**config.mk**
```make
export PLATFORM = ihp-sg13g2
export DESIGN_NAME = aidc_burst_splitter
export DESIGN_NICKNAME = d
export VERILOG_FILES = /design/src/rtl/aidc_burst_splitter.sv
export SDC_FILE = /design/constraint.sdc
export NUM_CORES = 1
export LEC_CHECK = 0
export BUFFER_PORTS_ARGS = -buffer_cell sg13g2_buf_2
export CAP_MARGIN = 0
export CORE_AREA = 20 20 159 162
export DETAILED_ROUTE_END_ITERATION = 10
export DIE_AREA = 0 0 179 182
export PLACE_DENSITY_LB_ADDON = 0.08
export SYNTH_ARGS = -nofsm -noshare
export SYNTH_HDL_FRONTEND = slang
export SYNTH_SLANG_ARGS = --single-unit
```
**constraint.sdc**
```tcl
create_clock -name clk -period 4.25 [get_ports clk]
set_input_delay 0.6375 -clock clk [delete_from_list [all_inputs] [get_ports clk]]
set_output_delay 0.6375 -clock clk [all_outputs]
set_load 0.01 [all_outputs]
```
**src/rtl/aidc_burst_splitter.sv**
```systemverilog
// aidc_burst_splitter
//   AXI4 address-channel sequencer between the core and the memory
//   subsystem. Each INCR request with alen==15 (16 beats) goes out as two
//   8-beat sub-bursts. Every other request passes through unchanged. For
//   every accepted core request a one-bit split tag is pushed into a small
//   FIFO, which the downstream response merger pops.
//
// Handshakes: a transfer happens on a rising clk edge where valid && ready
//   are both high. A valid source holds its payload stable until that edge.
//   core_aready never depends combinationally on mem_aready or tag_ready.
//
// Ports
//   clk, rst_n                  clock, asynchronous active-low reset
//   core_a*                     request from the core (valid/ready)
//   mem_a*                      registered request to memory (valid/ready)
//   tag_valid/ready/split       split-tag FIFO head (pop on valid && ready)
//   tag_count                   FIFO occupancy, 0..TAG_DEPTH
//   err_unsup                   sticky: FIXED/WRAP request with alen>7 seen
//   perf_split_cnt/pass_cnt     saturating counters of accepted split and
//                               non-split requests (only with
//                               AIDC_SPLIT_PERF_EN defined)
module aidc_burst_splitter #(
   parameter int ADDR_W    = 32,
   parameter int ID_W      = 4,
   parameter int TAG_DEPTH = 8
) (
   input  logic                           clk,
   input  logic                           rst_n,
   input  logic                           core_avalid,
   output logic                           core_aready,
   input  logic [ID_W-1:0]                core_aid,
   input  logic [ADDR_W-1:0]              core_aaddr,
   input  logic [7:0]                     core_alen,
   input  logic [2:0]                     core_asize,
   input  logic [1:0]                     core_aburst,
   output logic                           mem_avalid,
   input  logic                           mem_aready,
   output logic [ID_W-1:0]                mem_aid,
   output logic [ADDR_W-1:0]              mem_aaddr,
   output logic [7:0]                     mem_alen,
   output logic [2:0]                     mem_asize,
   output logic [1:0]                     mem_aburst,
   output logic                           tag_valid,
   input  logic                           tag_ready,
   output logic                           tag_split,
   output logic [$clog2(TAG_DEPTH):0]     tag_count,
   output logic                           err_unsup
`ifdef AIDC_SPLIT_PERF_EN
   ,
   output logic [31:0]                    perf_split_cnt,
   output logic [31:0]                    perf_pass_cnt
`endif
);

   localparam int PW = $clog2(TAG_DEPTH);
   localparam int CW = PW + 1;

   typedef enum logic [1:0] {IDLE, SEND0, SEND1} state_t;

   state_t              state_q, state_d;
   logic                mem_avalid_q, mem_avalid_d;
   logic [ID_W-1:0]     mem_aid_q, mem_aid_d;
   logic [ADDR_W-1:0]   mem_aaddr_q, mem_aaddr_d;
   logic [7:0]          mem_alen_q, mem_alen_d;
   logic [2:0]          mem_asize_q, mem_asize_d;
   logic [1:0]          mem_aburst_q, mem_aburst_d;
   logic                split_q, split_d;
   logic                err_q, err_d;

   logic                tag_mem_q [TAG_DEPTH];
   logic                tag_mem_d [TAG_DEPTH];
   logic [PW-1:0]       wr_ptr_q, wr_ptr_d;
   logic [PW-1:0]       rd_ptr_q, rd_ptr_d;
   logic [CW-1:0]       count_q, count_d;

   logic fifo_full, fifo_empty, accept, push, pop, split_new;

   assign fifo_full  = (count_q == CW'(TAG_DEPTH));
   assign fifo_empty = (count_q == '0);
   // rst_n gating keeps ready low while reset is held.
   assign core_aready = rst_n && (state_q == IDLE) && !fifo_full;
   assign accept      = core_avalid && core_aready;
   assign split_new   = (core_alen == 8'hF) && (core_aburst == 2'b01);
   assign push        = accept;
   assign pop         = tag_ready && !fifo_empty;

   // Request FSM. The mem_* registers double as the request latch; in SEND1
   // the address register is advanced by one sub-burst (8 beats of asize).
   always_comb begin
      state_d      = state_q;
      mem_avalid_d = mem_avalid_q;
      mem_aid_d    = mem_aid_q;
      mem_aaddr_d  = mem_aaddr_q;
      mem_alen_d   = mem_alen_q;
      mem_asize_d  = mem_asize_q;
      mem_aburst_d = mem_aburst_q;
      split_d      = split_q;
      err_d        = err_q;
      case (state_q)
         IDLE: begin
            if (accept) begin
               mem_avalid_d = 1'b1;
               mem_aid_d    = core_aid;
               mem_aaddr_d  = core_aaddr;
               mem_alen_d   = split_new ? 8'h7 : core_alen;
               mem_asize_d  = core_asize;
               mem_aburst_d = core_aburst;
               split_d      = split_new;
               if ((core_aburst != 2'b01) && (core_alen > 8'h7)) err_d = 1'b1;
               state_d      = SEND0;
            end
         end
         SEND0: begin
            if (mem_aready) begin
               if (split_q) begin
                  mem_aaddr_d = mem_aaddr_q + (ADDR_W'(8) << mem_asize_q);
                  state_d     = SEND1;
               end else begin
                  mem_avalid_d = 1'b0;
                  state_d      = IDLE;
               end
            end
         end
         SEND1: begin
            if (mem_aready) begin
               mem_avalid_d = 1'b0;
               state_d      = IDLE;
            end
         end
         default: begin
            mem_avalid_d = 1'b0;
            state_d      = IDLE;
         end
      endcase
   end

   // Tag FIFO. Push and pop in the same cycle leave the count unchanged.
   always_comb begin
      tag_mem_d = tag_mem_q;
      wr_ptr_d  = wr_ptr_q;
      rd_ptr_d  = rd_ptr_q;
      count_d   = count_q;
      if (push) begin
         tag_mem_d[wr_ptr_q] = split_new;
         wr_ptr_d            = wr_ptr_q + 1'b1;
      end
      if (pop) rd_ptr_d = rd_ptr_q + 1'b1;
      if (push && !pop)      count_d = count_q + 1'b1;
      else if (pop && !push) count_d = count_q - 1'b1;
   end

   always_ff @(posedge clk or negedge rst_n) begin
      if (!rst_n) begin
         state_q      <= IDLE;
         mem_avalid_q <= 1'b0;
         mem_aid_q    <= '0;
         mem_aaddr_q  <= '0;
         mem_alen_q   <= '0;
         mem_asize_q  <= '0;
         mem_aburst_q <= '0;
         split_q      <= 1'b0;
         err_q        <= 1'b0;
         wr_ptr_q     <= '0;
         rd_ptr_q     <= '0;
         count_q      <= '0;
         for (int i = 0; i < TAG_DEPTH; i++) tag_mem_q[i] <= 1'b0;
      end else begin
         state_q      <= state_d;
         mem_avalid_q <= mem_avalid_d;
         mem_aid_q    <= mem_aid_d;
         mem_aaddr_q  <= mem_aaddr_d;
         mem_alen_q   <= mem_alen_d;
         mem_asize_q  <= mem_asize_d;
         mem_aburst_q <= mem_aburst_d;
         split_q      <= split_d;
         err_q        <= err_d;
         wr_ptr_q     <= wr_ptr_d;
         rd_ptr_q     <= rd_ptr_d;
         count_q      <= count_d;
         tag_mem_q    <= tag_mem_d;
      end
   end

   assign mem_avalid = mem_avalid_q;
   assign mem_aid    = mem_aid_q;
   assign mem_aaddr  = mem_aaddr_q;
   assign mem_alen   = mem_alen_q;
   assign mem_asize  = mem_asize_q;
   assign mem_aburst = mem_aburst_q;
   assign tag_valid  = !fifo_empty;
   assign tag_split  = !fifo_empty && tag_mem_q[rd_ptr_q];
   assign tag_count  = count_q;
   assign err_unsup  = err_q;

`ifdef AIDC_SPLIT_PERF_EN
   logic [31:0] split_cnt_q, split_cnt_d, pass_cnt_q, pass_cnt_d;

   always_comb begin
      split_cnt_d = split_cnt_q;
      pass_cnt_d  = pass_cnt_q;
      if (accept && split_new && (split_cnt_q != 32'hFFFF_FFFF))
         split_cnt_d = split_cnt_q + 32'd1;
      if (accept && !split_new && (pass_cnt_q != 32'hFFFF_FFFF))
         pass_cnt_d = pass_cnt_q + 32'd1;
   end

   always_ff @(posedge clk or negedge rst_n) begin
      if (!rst_n) begin
         split_cnt_q <= '0;
         pass_cnt_q  <= '0;
      end else begin
         split_cnt_q <= split_cnt_d;
         pass_cnt_q  <= pass_cnt_d;
      end
   end

   assign perf_split_cnt = split_cnt_q;
   assign perf_pass_cnt  = pass_cnt_q;
`endif

endmodule

```
Word level (Yosys, flattened, before mapping)
Index checks and enable logic that the tools add are counted.

Bits in registers: 72. Bits in latches: 0. RAM bits: 0. Memory bits (read-only): 0. Input bits: 54. Output and inout port bits: 58. Logic and storage cells: 89. Memories kept: 0.

$add $sub $neg: 5. Multiply operators: 0. Div/mod/pow operators: 0. $lt $le $gt $ge: 4. Equal/unequal tests: 11. Shift-type cells: 1. Muxes and demuxes: 23. Bitwise logic cells: 2. Reduce and logical (&&, ||, !) cells: 23.

Operators by type and width (number): 2-to-1 mux 32 bit (3); one-hot mux 32 bit (2 select lines) (1); adder 32 bit (1); << shifter 4 x 3 -> 32 bit (first input constant) (1); logical AND 1 bit (10); != test 2 bit (second input constant) (5); bitwise mux 8 bit (1); equality test 8 x 4 -> 1 bit (second input constant) (1); greater-or-equal comparator 4 bit (second input constant) (2); > comparator 8 x 3 -> 1 bit (second input constant) (1); 2-to-1 mux 2 bit (4); 2-to-1 mux 4 bit (2); 2-to-1 mux 8 bit (1); NOT 3 -> 4 bit (2); AND reduction 4 bit (2); 2-to-1 mux 1 bit (7); adder 3 x 1 -> 3 bit (second input constant) (2); one-hot mux 2 bit (3 select lines) (1); AND reduction 3 bit (2); adder 4 x 1 -> 4 bit (second input constant) (1); equality test 2 x 1 -> 1 bit (second input constant) (2); equality test 4 bit (second input constant) (1); logical NOT 1 bit (4); logical NOT 4 bit (1); other kinds (10) (11).

Logic depth before layout (Yosys ltp)
Gate-level depths: netlist of run 1.

Word-level depth: 8. Gate-level depth with buffers: 11. Gate-level depth less buffers: 6.

Least setup slack after synthesis of run 1
Ideal clock, no wire load.

Kind: input-to-output. Start: input rst_n. End: output core_aready. Arrival: 1.026 ns. Required time: 3.612 ns. Setup slack: 2.586 ns. Stages on the path: 3. Buffers on the path: 0. Cell sequence: nand2b_1 -> a21oi_1 -> and2_1.

Cells in the longest elaborated chain, start to end: 2.

RTL lines: start, declared (RTL line 28) `input logic rst_n,`; logical AND 1 bit (2 in a row) (RTL line 81) `assign core_aready = rst_n && (state_q == IDLE) && !fifo_full;`; end, declared (RTL line 30) `output logic core_aready,`.

No other way between the ends.

Worst setup path in the final report of run 1
Start: input rst_n. End: register mem_aaddr_q[16], in the netlist mem_aaddr[16].

Cells in the longest elaborated chain, start to end: 5.

RTL lines: logical AND 1 bit (2 in a row) (RTL line 81); logical AND 1 bit (RTL line 82) `assign accept = core_avalid && core_aready;`; != test 2 bit (no line); AND reduction 4 bit (no line); end signal, assigned (RTL line 171) `mem_aaddr_q <= mem_aaddr_d;`; end, declared (RTL line 63) `logic [ADDR_W-1:0] mem_aaddr_q, mem_aaddr_d;`.

No other way between the ends. A chain may end at the register's enable or synchronous reset.

==> metrics.md, run 1 <==
| Metric | Value |
|---|---|
| Outcome | finished, violations left |
| Failing checks | fanout limit |
| Crit path launch | rst_n |
| Worst min path class | flop to flop |
| Layout area overhead | 23.0% |
| WS Path Type | primary input to flop |
| Slowest cell on crit path | a21oi_1 |
| Metal3 usage | 11.9% |
| Initial antenna violation count | 0 |
| Clock skew | 0.0160 ns |
| Grt total ovfl | 0 |
| R2R Setup Slk | 2.32 ns |
| Mapped Cells | 465 |
| Post-layout net count | 655 |
| Final Max Tran Viols | 0 |
| Gr busiest metal | Metal2 |
| CP Capture Type | flop |
| P per Cell Area | 303 nW/um^2 |
| Setup Buffers After CTS | 0 |
| Tap Count | 0 |
| Syn avg cell area | 16.3 sq um |
| Number of global-route vias before repair | 3984 |
| Minimum clock period | 2.02 ns |
| Yosys cell types | 33 |
| DP HPWL | 13.7 mm |
| Maximum VDD drop | 2.95 mV |
| Top delay family on crit path | buffers and inverters |
| Post-route cell area | 9330 sq um |
| Ratio of cells with drive above 1 in the final layout | 22.1% |
| RSZ-0062 raised after global routing | false |
| Buf/Inv on CP | 5 |
| First-pass GRT wire length | 26.6 mm |
| Post-CTS Hold Fix Bufs | 0 |
| Critical Path Sink | mem_aaddr[16] |
| Detailed Routing Iterations Pass 1 | 4 |
| # diodes | 0 |
| Top Ports | 112 |
| Core area | 18900 sq um |
| Tcrit/Tclk final | 47.6% |
| Sequential area share after synthesis | 46.5% |
| CP required | 4.40 ns |
| Placer Congestion | 0.526 |
| # setup viols final | 0 |
| Cell mode on critical path | buf_1 |
| Total power | 0.00283 W |
| Drt wl/cell | 28.4 um |
| CP max stage delay | 0.23 ns |
| Flops & latches, synth | 72 |
| Post-route ant nets | 0 |
| Leak | 646 nW |
| Synth Flop Type | dfrbpq_1 |
| Clock transition at path regs | 0.03 ns |
| Setup slack after layout | 2.23 ns |
| Initial Util | 40.2% |
| Drt via density | 6.27 |
| Fmax | 494 MHz |
| Worst-margin pin slew | 0.379 ns |
| Max-fanout violation count | 1 |
| Die height | 182 um |
| Die Wd | 179 um |
| Syn_nets | 519 |
| Die ar. | 32600 sq um |
| Final hold violations | 0 |
| DR DRC count | 0 |
| Vias | 3808 |
| DRT iter0 DRCs | 174 |
| R2R Path Start | mem_asize[0] |
| CTS Buf Count | 17 |
| Fin Hold WS | 0.286 ns |
| Slew HR | 84.9% |
| Clock latency at the later pin of the worst-skew pair | 0.29 ns |
| R2R cell count | 8 |
| Pre-CTS setup slack | 1.94 ns |
| Clk root buf | buf_8 |
| CTS tree | built |
| CTS resizes | 0 |
| Sink Count | 72 |
| WP data arrival | 2.17 ns |
| GRT Metal2 Usage | 17.2% |
| Row count | 36 |
| Placed instance area | 8530 sq um |
| Crit path depth | 10 |
| Routed WL | 17.2 mm |
| Critical-path cell list | buf_2 > nand2b_1 > a21oi_1 > a21o_1 > buf_1 > buf_1 > buf_1 > buf_1 > nand3_1 > a221oi_1 |
| Worst hold start | mem_alen[3] |
| CP startpoint kind | primary input |
| Port Buffers | 111 |
| H-tree lvl count | 4 |
| Mapped cell area | 7580 sq um |
| Setup_tns | 0 ns |
| Max clock buf depth | 2 |
| Max-cap viol count | 0 |
| Metal4 layer usage reported by global route | 0% |
| Ys Warns | 1 |
| GRT Util Overall | 7.14% |
| CP Max Fanout | 8 |
| Largest net degree at the start of global routing | 17 |
| FF-to-FF End | mem_aaddr[14] |
sequential cells by signal, indices dropped and copies added, names as in the netlist, 2 cells and up:
| register | cells |
|---|---|
| tag_count | 4 |
| mem_aaddr | 32 |
| mem_aburst | 2 |
| tag_mem_q | 8 |
| mem_aid | 4 |
| rd_ptr_q | 3 |
| wr_ptr_q | 3 |
| state_q | 2 |
| mem_alen | 8 |
| mem_asize | 3 |
logic make-up (layout without fill, tap and decap cells):
logic type / count (synthesis) / after routing / synth area share, %
xor gates and xnor gates: 9 / 9 / 1.72
and+or+nand+nor: 198 / 198 / 24.1
AOI/OAI and AO/OA: 99 / 99 / 13.9
buffers and inverters: 59 / 201 / 6.49
DFF: 72 / 72 / 46.5
muxes: 28 / 28 / 7.23
synthesized netlist by cell type (7+ instances only):
library cell  instances  area [sq um]
nor4_1                8          87.1
nand3_1              19           172
and2_1               13           118
nor3_1               24           218
o21ai_1              39           354
mux2_1               26           472
nand2b_1             12           109
a21oi_1              17           154
inv_1                18          98.0
a21o_1               13           165
dfrbpq_1             72          3530
nor2_1               33           240
a22oi_1              14           152
and3_1                8           102
buf_1                22           160
buf_2                14           127
nand4_1              11           120
xnor2_1               7           102
nand3b_1              8           102
a221oi_1             14           203
nand2_1              40           290
and4_1                8           116
worst reg2reg max path: stages, from the launching register on:
cell	delay, ns
dfrbpq_1	0.24
buf_1	0.19
inv_1	0.12
a221oi_1	0.26
a21oi_2	0.13
a221oi_1	0.37
buf_1	0.23
nand3_1	0.11
a221oi_1	0.14
cell usage in the layout (no fill, tap or decap), drive strengths merged:
cell type,count
o21ai,39
or4,3
inv,28
a21oi,19
nand4,11
nor4,8
or2,3
nor3,25
nand3b,8
nand3,19
nand2b,12
and4,8
buf,173
mux2,26
and3,8
nand2,40
xnor2,7
mux4,2
nor2,34
xor2,2
dfrbpq,72
a221oi,14
and2,13
nor2b,6
a21o,13
a22oi,14
final cells by class:
cell class,instances,area (sq um)
fill,1143,9550
multi-input combinational,334,3560
clock inverter,8,43.5
inverter,20,112
sequential,72,3530
clock buffer,17,749
timing repair buffer,156,1330
how the worst min path moves through the flow:
stage | to | slack [ns] | cells past startpoint
final | mem_alen[3] | 0.29 | 2
after global placement | err_unsup | 0.27 | 2
after global routing | mem_alen[3] | 0.31 | 2
after CTS | mem_alen[3] | 0.29 | 2
after detailed placement | err_unsup | 0.28 | 2
after floorplan | rd_ptr_q[2] | 0.27 | 1
metrics by stage:
stage / utilization, % / cells
2_1_floorplan: - / 465
3_3_place_gp: 45.2 / 582
3_5_place_dp: 45.2 / 582
4_1_cts: 49.4 / 607
5_1_grt: 49.4 / 607
6_report: 49.4 / 607
power by group:
group	total (W)	internal [W]	switching [W]
clock	0.000809	0.000568	0.000241
sequential	0.00137	0.00120	0.000168
combinational	0.000649	0.000315	0.000334
total	0.00283	0.00208	0.000744
routing by layer:
layer	share of wire (%)	vias to the layer above	wire, um
Metal1	-	1999	-
Metal2	51	1741	8860
Metal3	46	68	8010
Metal4	2.1	0	357
Metal5	0	-	0
Note: power is estimated with default switching activity, not from simulation.
==> inputs of run 2 (changes only) <==
- ABC_AREA: default -> 1
- CORE_AREA: 20 20 159 162 -> 20 20 156 159
- DIE_AREA: 0 0 179 182 -> 0 0 176 179
- clock period: 4.25 -> 2.1 ns (I/O delays scaled with it)
==> metrics.md, run 2 <==
| Metric | Value |
|---|---|
| CP Capture Type | flop |
| Yosys cell types | 29 (-12%) |
| Top layer in use | Metal4 |
| Fmax | 415 MHz |
| Maximum VDD drop | 10.6 mV (+260%) |
| Max-fanout violation count | 1 (unchanged) |
| Drt wl/cell | 23.7 um (-16%) |
| CP startpoint kind | flop |
| Clock latency at the later pin of the worst-skew pair | 0.33 ns (+0.04 ns) |
| Clock transition at path regs | 0.04 ns (about the same) |
| Clock skew | 0.00544 ns (-0.0106 ns) |
| Sequential area share after synthesis | 48.9% (+2.4 points) |
| Port Buffers | 111 (unchanged) |
| Setup slack after layout | -0.310 ns (-2.54 ns) |
| Max clock buf depth | 2 (unchanged) |
| Metal2 WL | 9.18 mm (+3.7%) |
| Metal4 wire length | 169 um (-53%) |
| Commonest non-fill, non-tap cell in the layout | buf_2 |
| Tcrit/Tclk final | 115% |
| # diodes | 0 (unchanged) |
| DR DRC count | 0 (unchanged) |
| # setup viols final | 12 (+12) |
| Yosys top cell by area | dfrbpq_1 |
| Initial Util | 39.0% (-1.2 points) |
| Largest net degree at the start of global routing | 17 (unchanged) |
| Placer Congestion | 0.544 (+3.4%) |
| Number of global-route vias before repair | 3967 (-0.43%) |
| Ys Warns | 1 (unchanged) |
| Number of flip-flops in the largest register | 32 (unchanged) |
| Final hold violations | 0 (unchanged) |
| Mapped cell area | 7210 sq um (-4.9%) |
| Worst-margin pin slew | 0.464 ns (+0.0849 ns) |
| Metal3 wire length | 7.48 mm (-6.6%) |
| Slew HR | 81.5% (-3.4 points) |
| Detailed Routing Iterations Pass 1 | 4 (unchanged) |
| Yosys top cell area share | 48.9% (+2.4 points) |
| Cell mode on critical path | buf_1 |
| Final Max Tran Viols | 0 (unchanged) |
| Vias | 3908 (+2.6%) |
| First-pass GRT wire length | 25.9 mm (-2.8%) |
| P per Cell Area | 622 nW/um^2 (+110%) |
| Setup_tns | -2.48 ns (-2.48 ns) |
| Fin Hold WS | 0.136 ns (-0.150 ns) |
| Failing checks | fanout limit, setup timing |
| Routed WL | 16.8 mm (-2.3%) |
| CP Max Fanout | 4 (-4) |
| Minimum clock period | 2.41 ns |
| Leak | 617 nW (-4.4%) |
| Most frequent cells in the layout | buf_2, buf_1, dfrbpq_1 |
| Commonest cells post-synth | dfrbpq_1, inv_1, nand2_1 |
| Drt via density | 5.50 (-12%) |
| Syn avg cell area | 15.1 sq um (-7.1%) |
| Core area | 18500 sq um (-2.1%) |
| Ratio of cells with drive above 1 in the final layout | 25.2% (+3.1 points) |
| DRT iter0 DRCs | 173 (-0.57%) |
| RSZ-0062 raised after global routing | true |
| Grt total ovfl | 0 (unchanged) |
| Row count | 36 (unchanged) |
| H-tree lvl count | 4 (unchanged) |
| DP HPWL | 13.1 mm (-4.8%) |
| Most frequent cell after synthesis | dfrbpq_1 |
| CP required | 2.31 ns (-2.09 ns) |
| Sink Count | 72 (unchanged) |
| Die Wd | 176 um (-1.7%) |
| CTS tree | built |
| Die height | 179 um (-1.6%) |
| Initial antenna violation count | 0 (unchanged) |
| Post-layout net count | 752 (+15%) |
| Post-route ant nets | 0 (unchanged) |
| CP max stage delay | 0.21 ns (-0.02 ns) |
| Layout Utilization | 50.9% (+1.4 points) |
| Syn_nets | 530 (+2.1%) |
| CTS Buf Count | 17 (unchanged) |
| GRT Util Overall | 7.30% (+0.16 points) |
| Mapped Cells | 476 (+2.4%) |
| Flops & latches, synth | 72 (unchanged) |
| Tap Count | 0 (unchanged) |
| Top Ports | 112 (unchanged) |
| Outcome | finished, violations left |
| Worst min path class | primary input to flop |
| WS Path Type | flop to flop |
| Max-cap viol count | 0 (unchanged) |
| Clk root buf | buf_4 |
| Synth Flop Type | dfrbpq_1 |
| Layout area overhead | 30.4% |
| Die ar. | 31500 sq um (-3.3%) |
| WP data arrival | 2.62 ns (+0.45 ns) |
| Synth top area cells | dfrbpq_1, o21ai_1, nand2_1, nand3_1, a21oi_1 |
| Slowest cell on crit path | dfrbpq_2 |
## run 2: logic make-up after synthesis
logic type | Yosys count | synth area share, %
AOI/OAI and AO/OA | 110 | 14.6
xor gates and xnor gates | 23 | 4.63
buffers and inverters | 82 | 7.80
DFF | 72 | 48.9
muxes | 9 | 2.26
and+or+nand+nor | 180 | 21.7
## run 2: timing repair
action                                  in CTS  in global routing
pin swaps                                    5                 16
cloned                                       0                  0
endpoints found under the setup margin       8                 13
setup buffers                               29                 13
hold buffers                                 0                  0
gates resized for setup                      5                 12
hold endpoints to repair                     0                  0
## run 2: power breakdown
part | total, W | switching [W] | internal, W
Sequential | 0.00289 | 0.000317 | 0.00257
Combinational | 0.00193 | 0.00102 | 0.000906
Clock | 0.00103 | 0.000409 | 0.000617
Total | 0.00585 | 0.00175 | 0.00410
## run 2: worst paths after layout
path | startpoint | endpoint | slack [ns] | depth (start not counted)
worst max register to register | mem_asize[1] | mem_aaddr[8] | -0.31 | 31
max in group asynchronous | rst_n | mem_aaddr[6] | 0.90 | 5
min in group asynchronous | rst_n | tag_count[0] | 0.39 | 2
worst max-delay path | mem_asize[1] | mem_aaddr[8] | -0.31 | 31
worst min register to register | rd_ptr_q[2] | rd_ptr_q[2] | 0.29 | 1
worst min-delay path | mem_aready | state_q[0] | 0.14 | 2
## run 2: layer usage
layer   GRT usage (%)  vias up
Metal1              -     2097
Metal2           18.5     1760
Metal3           11.6       51
Metal4              0        0
Metal5              0        -
## run 2: critical path: cells and delay by family, from the launching register on
family | cells | cell delay, ns
AO/OA/AOI/OAI | 2 | 0.19
buffers and inverters | 19 | 1.30
flip-flops | 1 | 0.21
AND/OR/NAND/NOR | 10 | 0.55
## run 2: per-stage QoR
step                setup WS [ns]  power, W  cells  instance area (sq um)
global route               -0.488   0.00622    710                   9400
finish                     -0.310   0.00585    710                   9400
floorplan                  -0.381   0.00395    476                   7230
CTS                        -0.145   0.00586    699                   9280
detailed placement         -0.151   0.00473    639                   8560
global placement          -0.0787   0.00470    639                   8560
## run 2: layout make-up
cell class | instances | area (sq um)
clock buffer | 23 | 435
fill | 1106 | 9080
clock inverter | 8 | 43.5
sequential | 72 | 3530
inverter | 63 | 367
timing repair buffer | 222 | 1840
multi-input combinational | 322 | 3180
==> inputs of run 3 (changes only) <==
- CORE_AREA: 20 20 156 159 -> 20 20 137 140
- CTS_CLUSTER_DIAMETER: default -> 30
- DIE_AREA: 0 0 176 179 -> 0 0 157 160
- SKIP_LAST_GASP: default -> 1
==> metrics.md, run 3 (synthesized netlist as in run 2, its figures left out) <==
| Metric | Value |
|---|---|
| CP startpoint kind | flop |
| Minimum clock period | 2.76 ns (+0.346 ns) |
| Slew HR | 86.0% (+4.5 points) |
| Commonest non-fill, non-tap cell in the layout | buf_1 |
| Drt wl/cell | 24.6 um (+3.6%) |
| Initial antenna violation count | 0 (unchanged) |
| Vias | 4401 (+13%) |
| Placer Congestion | 0.542 (-0.29%) |
| Detailed Routing Iterations Pass 1 | 4 (unchanged) |
| Post-layout net count | 816 (+8.5%) |
| Worst-margin pin slew | 0.352 ns (-0.112 ns) |
| Grt total ovfl | 0 (unchanged) |
| Register area | 3530 sq um (unchanged) |
| Clock latency at the later pin of the worst-skew pair | 0.33 ns (about the same) |
| CTS Buf Count | 17 (unchanged) |
| GRT Util Overall | 11.0% (+3.7 points) |
| Largest net degree at the start of global routing | 17 (unchanged) |
| Post-CTS Hold Fix Bufs | 0 (unchanged) |
| Clk root buf | buf_4 |
| Failing checks | fanout limit, setup timing |
| Routed WL | 19.0 mm (+13%) |
| # setup viols final | 18 (+6) |
| DRT iter0 DRCs | 269 (+55%) |
| Leak | 303 nW (-51%) |
| WP data arrival | 2.95 ns (+0.33 ns) |
| Metal4 wire length | 1.61 mm (+860%) |
| CP Capture Type | flop |
| Ratio of cells with drive above 1 in the final layout | 24.4% (-0.82 points) |
| Drt via density | 5.68 (+3.2%) |
| Clock transition at path regs | 0.04 ns (about the same) |
| Number of flip-flops in the largest register | 32 (unchanged) |
| CTS tree | built |
| Die Wd | 157 um (-11%) |
| Worst min path class | primary input to flop |
| Final Max Tran Viols | 0 (unchanged) |
| R2R Path Start | mem_asize[0] |
| DR DRC count | 0 (unchanged) |
| Tap Count | 0 (unchanged) |
| R2R cell count | 26 (-16%) |
| Initial Util | 52.8% (+14 points) |
| Metal3 wire length | 7.39 mm (-1.2%) |
| Port Buffers | 111 (unchanged) |
| Metal2 WL | 10.0 mm (+9.3%) |
| R2R Setup Slk | -0.66 ns (-0.35 ns) |
| Fmax | 363 MHz (-13%) |
| Fin cells | 775 (+9.2%) |
| Final hold violations | 0 (unchanged) |
| Setup slack after layout | -0.656 ns (-0.346 ns) |
| Hold Crit Depth | 2 (unchanged) |
| Die ar. | 25100 sq um (-20%) |
| Setup_tns | -6.38 ns (-3.90 ns) |
| Pre-CTS setup slack | -0.186 ns (-0.0353 ns) |
| Core area | 13700 sq um (-26%) |
| Die height | 160 um (-11%) |
| Max-cap viol count | 0 (unchanged) |
| P per Cell Area | 627 nW/um^2 (+0.77%) |
| H-tree lvl count | 4 (unchanged) |
| Row count | 31 (-14%) |
| Top Ports | 112 (unchanged) |
| Multi-input logic area | 3220 sq um (+1.0%) |
| Tcrit/Tclk final | 131% (+16 points) |
| Fin Hold WS | 0.139 ns (+0.00300 ns) |
| FF-to-FF End | mem_aaddr[30] |
| Number of global-route vias before repair | 4616 (+16%) |
| DP HPWL | 12.1 mm (-7.0%) |
| Hold EP | state_q[0] |
| Outcome | finished, violations left |
| # diodes | 0 (unchanged) |
| Maximum VDD drop | 14.1 mV (+33%) |
| RSZ-0062 raised after global routing | true |
| Max clock buf depth | 2 (unchanged) |
| Placed cell count | 636 (-0.47%) |
| Layout Utilization | 72.6% (+22 points) |
| Sink Count | 72 (unchanged) |
| Worst hold start | mem_aready |
| WS Path Type | flop to flop |
| Layout fillers | 628 (-43%) |
| First-pass GRT wire length | 30.9 mm (+20%) |
| Post-route ant nets | 0 (unchanged) |
| Max-fanout violation count | 1 (unchanged) |
| Layout area overhead | 37.6% |
| Clock skew | 0.00766 ns (+0.00221 ns) |
| Most frequent cells in the layout | buf_1, buf_2, dfrbpq_1 |
| CP required | 2.29 ns (-0.02 ns) |
| CP Max Fanout | 4 (unchanged) |
[run 3: changes by cell type in the layout (fill, tap and decap cells not counted)]
cell,previous run,this run
buf_1,106,168
a21oi_1,37,33
a21oi_2,1,5
buf_2,121,123
nor2_1,24,22
nor2_2,2,4
buf_8,16,17
inv_2,1,2
inv_4,4,3
nand2_1,56,55
nand2_2,12,13
[run 3: how the worst max path moves through the flow]
| stage | from | depth (start not counted) | end |
|---|---|---|---|
| final | mem_asize[0] | 26 | mem_aaddr[30] |
| after global routing | mem_asize[0] | 26 | mem_aaddr[30] |
| after CTS | mem_asize[1] | 24 | mem_aaddr[29] |
| after detailed placement | mem_asize[0] | 25 | mem_aaddr[29] |
| after global placement | mem_asize[0] | 25 | mem_aaddr[27] |
| after floorplan | mem_asize[2] | 24 | mem_aaddr[27] |
[run 3: power by group]
| part | internal, W | switching [W] |
|---|---|---|
| registers | 0.00257 | 0.000326 |
| clock network | 0.000622 | 0.000409 |
| logic | 0.00106 | 0.00122 |
| total | 0.00426 | 0.00196 |
[run 3: final cells by class]
class | instances | share of cell area (%)
clock buffers | 24 | 4.46
clock inverters | 8 | 0.439
inverters | 63 | 3.66
multi-input cells | 322 | 32.4
flip-flops and latches | 72 | 35.6
repair buffers | 286 | 23.4
[run 3: metrics by stage]
| step | cell area, sq um | total power, W |
|---|---|---|
| floorplan | 7230 | 0.00395 |
| global placement | 8540 | 0.00465 |
| detailed placement | 8540 | 0.00470 |
| CTS | 10200 | 0.00620 |
| global route | 9920 | 0.00660 |
| finish | 9920 | 0.00622 |
[run 3: what timing repair did]
item	in CTS	in global routing
resized for setup	5	23
setup buffers	157	22
pin swaps	8	20
setup endpoints to repair	9	26
gates cloned	0	0
[run 3: per-layer routing]
layer,track usage (%),share of wire [%],up-vias
Metal5,0,0,-
Metal4,3.53,8.5,0
Metal3,13.9,39,202
Metal2,28.4,53,1982
Metal1,-,-,2217
[run 3: critical path, stage by stage, from the launching register on]
cell	delay [ns]
dfrbpq_2	0.21
inv_4	0.04
nor3_2	0.14
nor2b_2	0.06
o21ai_1	0.10
buf_2	0.12
nand2_2	0.07
buf_2	0.09
nand2_2	0.04
nand2_2	0.07
nand2_2	0.06
nand2_2	0.06
nand2_2	0.05
nand2_2	0.08
nand2_2	0.06
nand2_2	0.06
nand2_2	0.04
nand4_1	0.16
nor3_2	0.12
nand3_1	0.14
nor3_2	0.11
nand3_1	0.09
buf_4	0.11
nor3_2	0.13
xor2_1	0.21
nor2_2	0.08
o21ai_1	0.10
